===== src/rtl/datapath_ctrl_pkg.sv =====
// rtl/datapath_ctrl_pkg.sv - shared op codes, state encoding and strobe bundle for the datapath sequencer
package datapath_ctrl_pkg;

    localparam logic [1:0] OP_LOAD  = 2'b00;
    localparam logic [1:0] OP_MOVE  = 2'b01;
    localparam logic [1:0] OP_ADD   = 2'b10;
    localparam logic [1:0] OP_ACCUM = 2'b11;

    localparam logic [2:0] ST_IDLE = 3'd0;
    localparam logic [2:0] ST_LOAD = 3'd1;
    localparam logic [2:0] ST_MOVE = 3'd2;
    localparam logic [2:0] ST_ADD1 = 3'd3;
    localparam logic [2:0] ST_ADD2 = 3'd4;
    localparam logic [2:0] ST_DONE = 3'd5;

    typedef enum logic [2:0] {
        S_IDLE = ST_IDLE,
        S_LOAD = ST_LOAD,
        S_MOVE = ST_MOVE,
        S_ADD1 = ST_ADD1,
        S_ADD2 = ST_ADD2,
        S_DONE = ST_DONE
    } state_t;

    // Bit order matches the output order RAin, RBin, RZin, RAout, RBout, RZout.
    typedef struct packed {
        logic ra_in;
        logic rb_in;
        logic rz_in;
        logic ra_out;
        logic rb_out;
        logic rz_out;
    } strobes_t;

endpackage


===== src/rtl/datapath_sequencer_iter_counter.sv =====
// rtl/datapath_sequencer_iter_counter.sv - loadable down-counter with zero flag for ACCUM iterations
// Ports:
//   clk_i, rst_ni        clock, asynchronous active-low reset
//   load_i, load_val_i   load the counter (has priority over dec_i)
//   dec_i                decrement by one; a zero count is held, never wraps
//   cnt_o, zero_o        current count and count==0 flag
module iter_counter #(
    parameter int CNT_W = 4
) (
    input  logic             clk_i,
    input  logic             rst_ni,
    input  logic             load_i,
    input  logic [CNT_W-1:0] load_val_i,
    input  logic             dec_i,
    output logic [CNT_W-1:0] cnt_o,
    output logic             zero_o
);

    logic [CNT_W-1:0] cnt_q;
    logic [CNT_W-1:0] cnt_d;

    always_comb begin
        cnt_d = cnt_q;
        if (load_i) begin
            cnt_d = load_val_i;
        end else if (dec_i && (cnt_q != '0)) begin
            cnt_d = cnt_q - CNT_W'(1);
        end
    end

    always_ff @(posedge clk_i or negedge rst_ni) begin
        if (!rst_ni) begin
            cnt_q <= '0;
        end else begin
            cnt_q <= cnt_d;
        end
    end

    assign cnt_o  = cnt_q;
    assign zero_o = (cnt_q == '0);

endmodule


===== src/rtl/datapath_sequencer.sv =====
// rtl/datapath_sequencer.sv - T-state control unit driving the single-bus datapath register strobes
// Ports:
//   clock, clear          clock (rising edge), asynchronous active-low reset
//   start, op, count      request handshake: op and count are sampled with start in IDLE
//   busy, done            sequence in progress / one-cycle completion pulse
//   RAin, RBin, RZin      datapath register load enables
//   RAout, RBout, RZout   datapath bus-drive selects
//   iter                  remaining ACCUM iterations
module datapath_sequencer
    import datapath_ctrl_pkg::*;
#(
    parameter int CNT_W = 4
) (
    input  logic             clock,
    input  logic             clear,
    input  logic             start,
    input  logic [1:0]       op,
    input  logic [CNT_W-1:0] count,
    output logic             busy,
    output logic             done,
    output logic             RAin,
    output logic             RBin,
    output logic             RZin,
    output logic             RAout,
    output logic             RBout,
    output logic             RZout,
    output logic [CNT_W-1:0] iter
);

    state_t           state_q;
    state_t           state_d;
    logic [1:0]       op_q;
    strobes_t         strobes_q;
    logic             busy_q;
    logic             done_q;

    logic             accept;
    logic [CNT_W-1:0] iter_load_val;
    logic [CNT_W-1:0] iter_cnt;
    logic             iter_zero;

    function automatic strobes_t decode_strobes(input state_t s);
        strobes_t st;
        st = '0;
        case (s)
            S_LOAD: st.ra_in = 1'b1;
            S_MOVE: begin
                st.ra_out = 1'b1;
                st.rb_in  = 1'b1;
            end
            S_ADD1: begin
                st.rb_out = 1'b1;
                st.rz_in  = 1'b1;
            end
            S_ADD2: begin
                st.rz_out = 1'b1;
                st.rb_in  = 1'b1;
            end
            default: st = '0;
        endcase
        return st;
    endfunction

    assign accept = (state_q == S_IDLE) && start;

    always_comb begin
        iter_load_val = '0;
        if (op == OP_ACCUM) begin
            iter_load_val = count;
        end else if (op == OP_ADD) begin
            iter_load_val = CNT_W'(1);
        end
    end

    iter_counter #(
        .CNT_W (CNT_W)
    ) u_iter_counter (
        .clk_i      (clock),
        .rst_ni     (clear),
        .load_i     (accept),
        .load_val_i (iter_load_val),
        .dec_i      (state_q == S_ADD2),
        .cnt_o      (iter_cnt),
        .zero_o     (iter_zero)
    );

    always_comb begin
        state_d = state_q;
        case (state_q)
            S_IDLE: begin
                if (start) begin
                    case (op)
                        OP_LOAD: state_d = S_LOAD;
                        OP_MOVE: state_d = S_MOVE;
                        OP_ADD:  state_d = S_ADD1;
                        default: state_d = (count == '0) ? S_DONE : S_ADD1;
                    endcase
                end
            end
            S_LOAD:  state_d = S_DONE;
            S_MOVE:  state_d = S_DONE;
            S_ADD1:  state_d = S_ADD2;
            // Loop only while more than one iteration remains before this decrement.
            S_ADD2:  state_d = ((op_q == OP_ACCUM) && !iter_zero && (iter_cnt != CNT_W'(1)))
                               ? S_ADD1 : S_DONE;
            S_DONE:  state_d = S_IDLE;
            default: state_d = S_IDLE;
        endcase
    end

    // Outputs are decoded from the next state and registered, so they line up
    // with the state register and never depend combinationally on inputs.
    always_ff @(posedge clock or negedge clear) begin
        if (!clear) begin
            state_q   <= S_IDLE;
            op_q      <= OP_LOAD;
            strobes_q <= '0;
            busy_q    <= 1'b0;
            done_q    <= 1'b0;
        end else begin
            state_q   <= state_d;
            if (accept) begin
                op_q <= op;
            end
            strobes_q <= decode_strobes(state_d);
            busy_q    <= (state_d == S_LOAD) || (state_d == S_MOVE) ||
                         (state_d == S_ADD1) || (state_d == S_ADD2);
            done_q    <= (state_d == S_DONE);
        end
    end

    assign busy  = busy_q;
    assign done  = done_q;
    assign RAin  = strobes_q.ra_in;
    assign RBin  = strobes_q.rb_in;
    assign RZin  = strobes_q.rz_in;
    assign RAout = strobes_q.ra_out;
    assign RBout = strobes_q.rb_out;
    assign RZout = strobes_q.rz_out;
    assign iter  = iter_cnt;

endmodule


===== config.mk =====
export PLATFORM = asap7
export DESIGN_NAME = datapath_sequencer
export DESIGN_NICKNAME = d
export VERILOG_FILES = /design/src/rtl/datapath_ctrl_pkg.sv /design/src/rtl/datapath_sequencer_iter_counter.sv /design/src/rtl/datapath_sequencer.sv
export SDC_FILE = /design/constraint.sdc
export NUM_CORES = 1
export LEC_CHECK = 0
export ABC_AREA = 1
export CORE_AREA = 1 1 5.5 6.6
export CORNER = BC
export CTS_BUF_LIST = BUFx2_ASAP7_75t_R BUFx4_ASAP7_75t_R BUFx8_ASAP7_75t_R
export CTS_CLUSTER_SIZE = 28
export DETAILED_ROUTE_END_ITERATION = 10
export DIE_AREA = 0 0 6.5 7.6
export DONT_BUFFER_PORTS = 1
export PLACE_DENSITY_LB_ADDON = 0.12
export SLEW_MARGIN = 20
export SYNTH_ARGS = -nofsm -noshare
export SYNTH_HDL_FRONTEND = slang
export SYNTH_HIERARCHICAL = 1
export SYNTH_MINIMUM_KEEP_SIZE = 0
export SYNTH_SLANG_ARGS = --single-unit

===== constraint.sdc =====
# times in ps, capacitances in fF
create_clock -name clock -period 230 [get_ports clock]
set_clock_uncertainty 10 [all_clocks]
set_input_delay 23 -clock clock [delete_from_list [all_inputs] [get_ports clock]]
set_output_delay 23 -clock clock [all_outputs]
set_load 5 [all_outputs]

==> summary.md, run 1 <==
| Metric | Value |
|---|---|
| Setup WS post-layout | 28.6 ps |
| Initial DRC Count | 2 |
| Busiest grt layer | M3 |
| Routed WL per cell | 1.21 µm |
| Fin crit share | 0.876 |
| Root Driver | BUFx2 |
| H-tree levels | 1 |
| Vias per cell | 5.07 |
| Worst-Margin Slew | 64.9 ps |
| Fillers | 139 |
| Detailed-route via count | 913 |
| First-pass GRT wire length | 376 µm |
| Post-CTS setup repair buffer count | 0 |
| Ys async rst share | 1.00 |
| Clock Sinks | 16 |
| # nets final | 150 |
| TNS Setup | 0 ps |
| # port buffers | 0 |
| Latest clock arrival within the worst-skew pair | 32 ps |
| Crit Path Max Fanout | 11 |
| Mapped Area | 14.9 µm² |
| Setup Crit Path Kind | flip-flop to flip-flop |
| Worst slew margin | 0.797 |
| Synth unique cells | 26 |
| DRT antenna net count | 0 |
| Die W | 6.50 µm |
| Nature of the critical path endpoint | flip-flop |
| Post-Route WL | 218 µm |
| # setup viols final | 0 |
| GRT Util Overall | 0.0604 |
| Total power draw | 0.673 mW |
| Core Area | 23.9 µm² |
| Largest net degree at the start of global routing | 17 |
| Maxcap violations | 0 |
| ANT cells | 0 |
| GPL Wtd Cong | 0.488 |
| CTS Buffer Depth | 2 |
| Crit path arrival time | 212 ps |
| Peak VDD IR | 12.4 mV |
| Total CTS buffers | 3 |
| Final Critical Period | 201 ps |
| Core Rows | 20 |
| Vias in the first global route | 899 |
| Endpoints failing hold | 0 |
| Area Growth Syn to Fin | 20.1% |
| Outcome | finished, final reports clean |
| Worst Path Required | 240 ps |
| Syn. warnings | 33 |
| Startpoint types | flip-flop |
| Placed inst area | 16.6 µm² |
| Grt M3 use | 0.124 |
| Clock Pin Slew Worst Setup and Hold Paths | 21 ps |
| # DRC | 0 |
| Synthesized area per cell | 0.134 µm² |
| Commonest register cell after synthesis | DFFASRHQNx1 |
| Full die area | 49.4 µm² |
| IO Pins | 21 |
| Vert. Die Dim | 7.60 µm |
| GR Util M4 | 0.0231 |
| First drt pass iteration count | 2 |
| Worst min path class | input port to flip-flop |
| GR Util M2 | 0.116 |
| Initial Util | 0.621 |
| Place WS | 31.4 ps |
| Util after Layout | 0.746 |
| Synthesized instance count | 111 |
| Share of layout cells above drive strength 1 | 0.279 |
| Most frequent cells in the layout | INVx1, DFFASRHQNx1, TIEHIx1 |
| Pwr per Cell Area | 37700 nW/µm² |
| Design Area, Final | 17.8 µm² |
| Commonest non-fill, non-tap cell in the layout | INVx1 |
| Sequential area share after synthesis | 0.408 |
| Unrepaired setup endpoints after global routing | false |
| Dpl hpwl | 177 µm |
| GR Overflow Total | 0 |
| Max Transition Viols Final | 0 |
| CTS tree | done |
| Flops & latches, synth | 16 |
| Max Freq | 4970 MHz |
| Static Leakage | 8.35 nW |
cells in the mapped netlist, types with 2 or more instances:
cell         number  area, µm²
AND2x2            3      0.262
NAND2x2           6      0.875
DFFASRHQNx1      16       6.07
AND3x1            4      0.350
OAI21x1           7      0.816
BUFx2             2      0.146
TIEHIx1           2     0.0875
AOI21x1           3      0.350
INVx1            21      0.919
AO21x1            3      0.262
NAND3x1           3      0.481
NAND2x1          11      0.962
NOR2x1           14       1.22
NOR2x2            3      0.437
INVx2             2      0.117
metrics by stage:
| step | instances | hold WS (ps) |
|---|---|---|
| 6_report | 180 | 2.18 |
| 5_1_grt | 180 | 2.21 |
| 4_1_cts | 179 | 0.221 |
| 3_5_place_dp | 164 | -3.55 |
| 3_3_place_gp | 164 | -3.58 |
| 2_1_floorplan | 125 | -3.90 |
sequential cells by signal, indices dropped and copies added, names as in the netlist:
register,count
RBout,1
RBin,1
RZout,1
done,1
busy,1
RAin,1
u_iter_counter/cnt_o,4
state_q,3
RAout,1
op_q,2
critical path: stages (launching register included):
cell and delay, ps:
DFFASRHQNx1 64, NAND3x2 27, NOR2x2 28, INVx3 20, OR2x2 19, OAI21x1 10, NOR2x2 8
per-layer routing:
layer	part of all wire	wire (µm)	up-vias
M3	0.52	114	43
M4	0.096	21	18
M5	0.055	12	0
M7	0	0	-
M1	-	-	374
M2	0.32	70	478
M6	0	0	0
cells by family (layout without fill, tap and decap cells):
group | after synthesis | count (layout) | share of synthesized area
AOI/OAI and AO/OA | 16 | 16 | 0.123
xor gates and xnor gates | 1 | 1 | 0.0108
adders and majority gates | 1 | 1 | 0.00883
buffers and inverters | 27 | 42 | 0.0903
DFF | 16 | 16 | 0.408
other | 2 | 16 | 0.00589
and+or+nand+nor | 48 | 48 | 0.353
what timing repair did:
action / 4_1_cts / 5_1_grt
gates resized for setup: 0 / 0
hold buffers: 11 / 1
hold endpoints to repair: 22 / 1
report_power, final:
part           internal (mW)  total (mW)  switching (mW)
clock                 0.0371      0.0699          0.0328
sequential             0.161       0.215          0.0536
combinational          0.138       0.389           0.251
total                  0.336       0.673           0.337
final cells by class:
class / count / area (µm²) / share of cell area
multi-input combinational: 66 / 7.36 / 0.413
tie: 16 / 0.700 / 0.0392
timing repair buffer: 14 / 1.05 / 0.0588
clock buffer: 4 / 0.394 / 0.0221
tap: 40 / 1.17 / 0.0654
inverter: 24 / 1.11 / 0.0621
sequential: 16 / 6.07 / 0.340
worst paths after layout:
| path | startpoint | end | slack (ps) | cells after the start |
|---|---|---|---|---|
| setup reg to reg | state_q[2] | u_iter_counter/cnt_o[2] | 29 | 6 |
| setup / recovery | state_q[2] | u_iter_counter/cnt_o[2] | 29 | 6 |
| max in group asynchronous | clear | RBout | 191 | 3 |
| hold reg to reg | state_q[1] | RZout | 54 | 2 |
| hold / removal | op[1] | u_iter_counter/cnt_o[1] | 2 | 5 |
| min in group asynchronous | clear | u_iter_counter/cnt_o[3] | 6 | 3 |
No activity file was read; power rests on OpenSTA's default activity.
==> inputs of run 2 (changes only) <==
--- a/config.mk
+++ b/config.mk
@@ -14,6 +14,7 @@
 export DIE_AREA = 0 0 6.5 7.6
 export DONT_BUFFER_PORTS = 1
 export PLACE_DENSITY_LB_ADDON = 0.12
+export REMOVE_ABC_BUFFERS = 1
 export SLEW_MARGIN = 20
 export SYNTH_ARGS = -nofsm -noshare
 export SYNTH_HDL_FRONTEND = slang
==> run 2 against run 1 <==
  * Routed wire length fell by 5.5%
  * Final cell count fell by 1.7%
  * Global-route usage is 0.28 points lower
  * Clock power down 0.7%
  * Die area unchanged
  * Critical endpoint unchanged
  * Highest routed layer unchanged
  * Critical path type unchanged
  * First-iteration DRC count grew to 3.0 times the previous value
  * Non-clock buffer count down 3
  * Worst hold slack got worse by 0.44 ps
  * Largest power group unchanged
==> summary.md, run 2 (synthesized netlist as in run 1, its figures left out) <==
| Metric | Value |
|---|---|
| CTS tree | done |
| Routed WL per cell | 1.16 µm (-3.9%) |
| Pwr per Cell Area | 38100 nW/µm² (+0.84%) |
| Crit Path Max Fanout | 11 (unchanged) |
| Clock power frac | 0.103 (about the same) |
| Critical path cell sequence | NAND3x2, NOR2x2, INVx3, OR2x2, OAI21x1, NOR2x2 |
| GR Util M4 | 0.0334 (+0.0103) |
| Commonest non-fill, non-tap cell in the layout | INVx1 |
| # DRC | 0 (unchanged) |
| Startpoint types | flip-flop |
| Combinational share of power | 0.577 (about the same) |
| Largest register FFs | 4 (unchanged) |
| Final Hold Slack | 1.73 ps (-0.443 ps) |
| # setup viols final | 0 (unchanged) |
| Grt M3 use | 0.117 (-0.00760) |
| GPL Wtd Cong | 0.504 (+3.3%) |
| Busiest grt layer | M3 |
| Clock Sinks | 16 (unchanged) |
| Static Leakage | 8.21 nW (-1.7%) |
| Vert. Die Dim | 7.60 µm (unchanged) |
| Core Rows | 20 (unchanged) |
| Worst Path Required | 240 ps (about the same) |
| Outcome | finished, final reports clean |
| Largest net degree at the start of global routing | 17 (unchanged) |
| Final Critical Period | 200 ps (-1.19 ps) |
| Vias per cell | 5.11 (+0.80%) |
| # port buffers | 0 (unchanged) |
| Endpoints failing hold | 0 (unchanged) |
| Max Freq | 4990 MHz (+0.59%) |
| Post-CTS resize count | 0 (unchanged) |
| # nets final | 147 (-2.0%) |
| Worst-Margin Slew | 64.7 ps (-0.167 ps) |
| TNS Setup | 0 ps (unchanged) |
| H-tree levels | 1 (unchanged) |
| Full die area | 49.4 µm² (unchanged) |
| Share of layout cells above drive strength 1 | 0.263 (-0.0158) |
| Crit path arrival time | 210 ps (-2 ps) |
| Worst slew margin | 0.798 (about the same) |
| Initial DRC Count | 6 (+4) |
| GRT Util Overall | 0.0576 (-0.00279) |
| CP delay by family, top | simple AND/OR/NAND/NOR gates |
| Latest clock arrival within the worst-skew pair | 32 ps (about the same) |
| Area Growth Syn to Fin | 18.6% |
| Dpl hpwl | 166 µm (-6.4%) |
| CTS Buffer Depth | 2 (unchanged) |
| Setup Crit Path Kind | flip-flop to flip-flop |
| ANT cells | 0 (unchanged) |
| Total CTS buffers | 3 (unchanged) |
| Fin crit share | 0.870 (-0.00518) |
| Post-Route WL | 206 µm (-5.5%) |
| Nature of the critical path endpoint | flip-flop |
| DRT antenna net count | 0 (unchanged) |
| Peak VDD IR | 11.9 mV (-3.9%) |
| Reg2Reg Depth | 6 (unchanged) |
| Initial Util | 0.621 (unchanged) |
| Detailed-route via count | 905 (-0.88%) |
| Root Driver | BUFx2 |
| First-pass GRT wire length | 361 µm (-4.0%) |
| P_int | 0.335 mW (-0.28%) |
| Register share of total power | 0.320 (about the same) |
| Worst-path cell with the longest stage delay | DFFASRHQNx1 |
| Worst min path class | input port to flip-flop |
| Sw power | 0.336 mW (-0.50%) |
| Switching share of power | 0.500 (-0.000567) |
| Core Area | 23.9 µm² (unchanged) |
| IO Pins | 21 (unchanged) |
| WHS Path Cells | 4 (-1) |
| Critical path's most frequent cell | NOR2x2 |
| Worst Path Buf+Inv | 1 (unchanged) |
| GR Util M2 | 0.106 (-0.0101) |
| Unrepaired setup endpoints after global routing | false |
| Clock Pin Slew Worst Setup and Hold Paths | 20 ps (about the same) |
| Die W | 6.50 µm (unchanged) |
| Max stage delay on crit path | 64 ps (about the same) |
| First drt pass iteration count | 2 (unchanged) |
| GR Overflow Total | 0 (unchanged) |
| Maxcap violations | 0 (unchanged) |
| Max Transition Viols Final | 0 (unchanged) |
| Most frequent cells in the layout | INVx1, DFFASRHQNx1, TIEHIx1 |
| Vias in the first global route | 938 (+4.3%) |
| Fillers | 133 (-4.3%) |
| Crit path depth | 6 (unchanged) |
-- run 2: changes by cell type in the layout (fill, tap and decap cells not counted) --
| cell | previous run | this run |
|---|---|---|
| BUFx2 | 15 | 12 |
-- run 2: repair_timing --
item / 4_1_cts / 5_1_grt
hold buffers: 9 / 0
endpoints found under the hold margin: 22 / 0
endpoints found under the setup margin: 0 / 0
setup buffers: 0 / 0
-- run 2: power by group through the flow --
stage	sequential (mW)	clock, mW	combinational [mW]
after floorplan	0.214	0	0.344
after global placement	0.217	0	0.373
after detailed placement	0.218	0	0.375
after CTS	0.215	0.0711	0.389
after global routing	0.217	0.0752	0.405
final	0.215	0.0694	0.387
-- run 2: cell type report --
class / count / area (µm²) / area share
multi-input cells: 66 / 7.36 / 0.418
flip-flops and latches: 16 / 6.07 / 0.344
well taps: 40 / 1.17 / 0.0662
inverters: 24 / 1.11 / 0.0629
repair buffers: 11 / 0.831 / 0.0471
tie cells: 16 / 0.700 / 0.0397
clock buffers: 4 / 0.394 / 0.0223
-- run 2: per-stage QoR --
stage | area [µm²] | total power, mW | worst slack [ps] | instances | utilization
after global routing | 17.6 | 0.697 | 25.4 | 177 | 0.737
after CTS | 17.6 | 0.675 | 29.5 | 177 | 0.737
after global placement | 16.6 | 0.590 | 35.1 | 164 | 0.693
after detailed placement | 16.6 | 0.593 | 32.7 | 164 | 0.693
after floorplan | 15.2 | 0.558 | 36.3 | 122 | -
final | 17.6 | 0.671 | 29.8 | 177 | 0.737
-- run 2: path summary, 6_finish.rpt --
check	from	endpoint	slack (ps)
min	count[3]	u_iter_counter/cnt_o[3]	2
max reg2reg	state_q[2]	u_iter_counter/cnt_o[2]	30
min reg2reg	state_q[1]	RZout	55
min in group asynchronous	clear	RAout	6
max	state_q[2]	u_iter_counter/cnt_o[2]	30
max in group asynchronous	clear	state_q[2]	191
-- run 2: worst reg2reg max path: cells and delay by family (launching register included) --
family	cells	stage delay, ps
simple gates	4	83
flops	1	64
buf+inv	1	21
compound gates	1	10
-- run 2: routing by layer --
metal  vias up  part of all wire  wire length [µm]
M7           -                 0                 0
M6           0                 0                 0
M5           0             0.034                 7
M4          13              0.10                21
M3          37              0.50               103
M2         487              0.36                74
M1         368                 -                 -
==> inputs of run 3 (changes only) <==
--- a/config.mk
+++ b/config.mk
@@ -5,13 +5,12 @@
 export SDC_FILE = /design/constraint.sdc
 export NUM_CORES = 1
 export LEC_CHECK = 0
-export ABC_AREA = 1
-export CORE_AREA = 1 1 5.5 6.6
+export CORE_AREA = 1 1 5.3 6.3
 export CORNER = BC
 export CTS_BUF_LIST = BUFx2_ASAP7_75t_R BUFx4_ASAP7_75t_R BUFx8_ASAP7_75t_R
 export CTS_CLUSTER_SIZE = 28
 export DETAILED_ROUTE_END_ITERATION = 10
-export DIE_AREA = 0 0 6.5 7.6
+export DIE_AREA = 0 0 6.3 7.3
 export DONT_BUFFER_PORTS = 1
 export PLACE_DENSITY_LB_ADDON = 0.12
 export REMOVE_ABC_BUFFERS = 1
==> run 3 against run 2 <==
  * Sequential power decreased by 15%
  * Global-route usage increased by 0.23 points
  * Register-to-register slack improved by 8 ps
  * Via count decreased by 0.99%
  * Count of clock-buffer cells in the layout unchanged
  * Clock power about the same
  * Largest power group unchanged
  * Synthesized cell count decreased by 14%
  * Synthesized area decreased by 11%
==> summary.md, run 3 <==
| Metric | Value |
|---|---|
| TNS Setup | 0 ps (unchanged) |
| Commonest non-fill, non-tap cell in the layout | INVx1 |
| Endpoints failing hold | 0 (unchanged) |
| IO Pins | 21 (unchanged) |
| Synth top area share | 0.460 (+0.0514) |
| Post-CTS setup repair buffer count | 0 (unchanged) |
| # port buffers | 0 (unchanged) |
| Routed WL per cell | 1.28 µm (+10%) |
| H-tree levels | 1 (unchanged) |
| Sw power | 0.246 mW (-27%) |
| Largest net degree at the start of global routing | 17 (unchanged) |
| Full die area | 46.0 µm² (-6.9%) |
| M3 WL post-DR | 107 µm (+3.9%) |
| Clock power frac | 0.123 (+0.020) |
| Outcome | finished, final reports clean |
| Crit Path Max Fanout | 5 (-6) |
| Latest clock arrival within the worst-skew pair | 32 ps (about the same) |
| Mapped Area | 13.2 µm² (-11%) |
| Leading area contributor after synthesis | DFFASRHQNx1 |
| Switching share of power | 0.432 (-0.0684) |
| Commonest register cell after synthesis | DFFASRHQNx1 |
| Share of layout cells above drive strength 1 | 0.339 (+0.0759) |
| Pwr per Cell Area | 35600 nW/µm² (-6.5%) |
| DRT antenna net count | 0 (unchanged) |
| Flops & latches, synth | 16 (unchanged) |
| Vert. Die Dim | 7.30 µm (-3.9%) |
| Ys async rst share | 1.00 (unchanged) |
| Worst Path Required | 248 ps (+9 ps) |
| Most frequent cells in the layout | INVx1, DFFASRHQNx1, TIEHIx1 |
| Clock Sinks | 16 (unchanged) |
| Core Area | 21.9 µm² (-8.5%) |
| Worst slew margin | 0.797 (about the same) |
| Routed wl M4 | 25 µm (+19%) |
| Worst min path class | input port to flip-flop |
| Final Critical Period | 193 ps (-7.70 ps) |
| P_int | 0.323 mW (-3.7%) |
| Register share of total power | 0.322 (+0.002) |
| Crit path arrival time | 211 ps (about the same) |
| Initial Util | 0.603 (-0.0184) |
| ANT cells | 0 (unchanged) |
| Total power draw | 0.568 mW (-15%) |
| Synthesized instance count | 95 (-14%) |
| Final Hold Slack | 1.24 ps (-0.494 ps) |
| Synthesized area per cell | 0.139 µm² (+3.8%) |
| Unrepaired setup endpoints after global routing | false |
| Syn. warnings | 33 (unchanged) |
| Die W | 6.30 µm (-3.1%) |
| CTS Buffer Depth | 2 (unchanged) |
| First-pass GRT wire length | 352 µm (-2.5%) |
| GR Overflow Total | 0 (unchanged) |
| Static Leakage | 7.26 nW (-12%) |
| GPL Wtd Cong | 0.511 (+1.3%) |
| Synth unique cells | 28 (+7.7%) |
| # nets final | 134 (-8.8%) |
| Setup Crit Path Kind | flip-flop to flip-flop |
| Max Freq | 5190 MHz (+4.0%) |
| Area Growth Syn to Fin | 21.1% |
| # DRC | 0 (unchanged) |
| GRT Util Overall | 0.0599 (+0.00230) |
| Maxcap violations | 0 (unchanged) |
| Fin crit share | 0.837 (-0.0335) |
| Nature of the critical path endpoint | flip-flop |
| Post-Route WL | 208 µm (+0.97%) |
| Util after Layout | 0.730 (-0.00701) |
| Post-CTS resize count | 0 (unchanged) |
| First drt pass iteration count | 3 (+1) |
| Most common cell in the netlist | INVx1 |
| Dpl hpwl | 163 µm (-2.0%) |
| Largest register FFs | 4 (unchanged) |
| Combinational share of power | 0.556 (-0.021) |
| Clock Pin Slew Worst Setup and Hold Paths | 20 ps (about the same) |
| # setup viols final | 0 (unchanged) |
| Place WS | 41.7 ps (+9.02 ps) |
| Startpoint types | flip-flop |
| Total CTS buffers | 3 (unchanged) |
| Vias in the first global route | 838 (-11%) |
| Root Driver | BUFx2 |
| Worst-Margin Slew | 64.9 ps (+0.150 ps) |
| CTS tree | done |
| Detailed-route via count | 896 (-0.99%) |
| Vias per cell | 5.53 (+8.2%) |
| Post-synth top cells | INVx1, DFFASRHQNx1, AND3x1, NOR2x1 |
| Initial DRC Count | 7 (+1) |
| Fillers | 113 (-15%) |
| Sequential area share after synthesis | 0.460 (+0.0514) |
| DRT M2 WL | 69 µm (-6.8%) |
| Setup WS post-layout | 37.5 ps (+7.70 ps) |
| Core Rows | 19 (-5.0%) |
| Top cells by area, synth | DFFASRHQNx1, INVx1, OA31x2 |
| Peak VDD IR | 12.0 mV (+0.23%) |
| Max Transition Viols Final | 0 (unchanged) |
## run 3: cell types whose count changed in the layout (fill, tap and decap cells not counted), moves of 3 or more
| cell | before | now |
|---|---|---|
| BUFx3 | 2 | 6 |
| NOR2x2 | 3 | 0 |
| NAND2x1 | 11 | 4 |
| OAI21x1 | 7 | 1 |
| OA31x2 | 0 | 3 |
| NOR2x1 | 14 | 6 |
| NAND3x1 | 3 | 0 |
| NAND2x2 | 6 | 0 |
## run 3: critical path: stages, from the launching register on
cell and delay (ps):
DFFASRHQNx1 56, AND4x2 35, NOR3x1 11, OA31x2 23
OA211x2 28, AO221x2 26
## run 3: kinds of logic after synthesis
group	Yosys count	share of synthesized area
compound gates	20	0.199
buf+inv	27	0.120
fa+ha+maj	1	0.00994
flops	16	0.460
other cells	2	0.00663
simple gates	29	0.204
## run 3: per-stage QoR
| stage | instances | area [µm²] |
|---|---|---|
| 3_5_place_dp | 148 | 14.9 |
| 4_1_cts | 162 | 16.0 |
| 2_1_floorplan | 104 | 13.2 |
| 5_1_grt | 162 | 16.0 |
| 6_report | 162 | 16.0 |
| 3_3_place_gp | 148 | 14.9 |
## run 3: path summary, 6_finish.rpt
path,from,endpoint,slack (ps),cells after the start
hold reg to reg,op_q[1],op_q[1],45,2
max in group asynchronous,clear,RAout,191,3
setup / recovery,u_iter_counter/cnt_o[1],busy,37,5
hold / removal,count[1],u_iter_counter/cnt_o[1],1,3
setup reg to reg,u_iter_counter/cnt_o[1],busy,37,5
min in group asynchronous,clear,op_q[0],7,3
## run 3: power by group through the flow
| stage | clock network (mW) | registers (mW) | logic [mW] |
|---|---|---|---|
| 3_5_place_dp | 0 | 0.186 | 0.306 |
| 2_1_floorplan | 0 | 0.193 | 0.253 |
| 5_1_grt | 0.0728 | 0.185 | 0.329 |
| 3_3_place_gp | 0 | 0.186 | 0.304 |
| 6_report | 0.0697 | 0.183 | 0.316 |
| 4_1_cts | 0.0704 | 0.183 | 0.316 |
## run 3: metal layers
layer  vias to the layer above  GRT usage  share of wire
M5                           0     0.0183          0.029
M7                           -          0              0
M6                           0          0              0
M4                          15     0.0277           0.12
M3                          57      0.132           0.51
M2                         476      0.113           0.33
M1                         348          -              -
## run 3: repair_timing
action                                  4_1_cts  5_1_grt
endpoints found under the setup margin        0        0
endpoints found under the hold margin        23        0
hold buffers                                 10        0
## run 3: cell type report
type	count	area, µm²	area share
Multi-Input combinational cell	50	5.45	0.341
Timing Repair Buffer	16	1.25	0.0785
Tie cell	16	0.700	0.0438
Inverter	22	1.01	0.0630
Clock buffer	4	0.394	0.0246
Tap cell	38	1.11	0.0693
Sequential cell	16	6.07	0.380
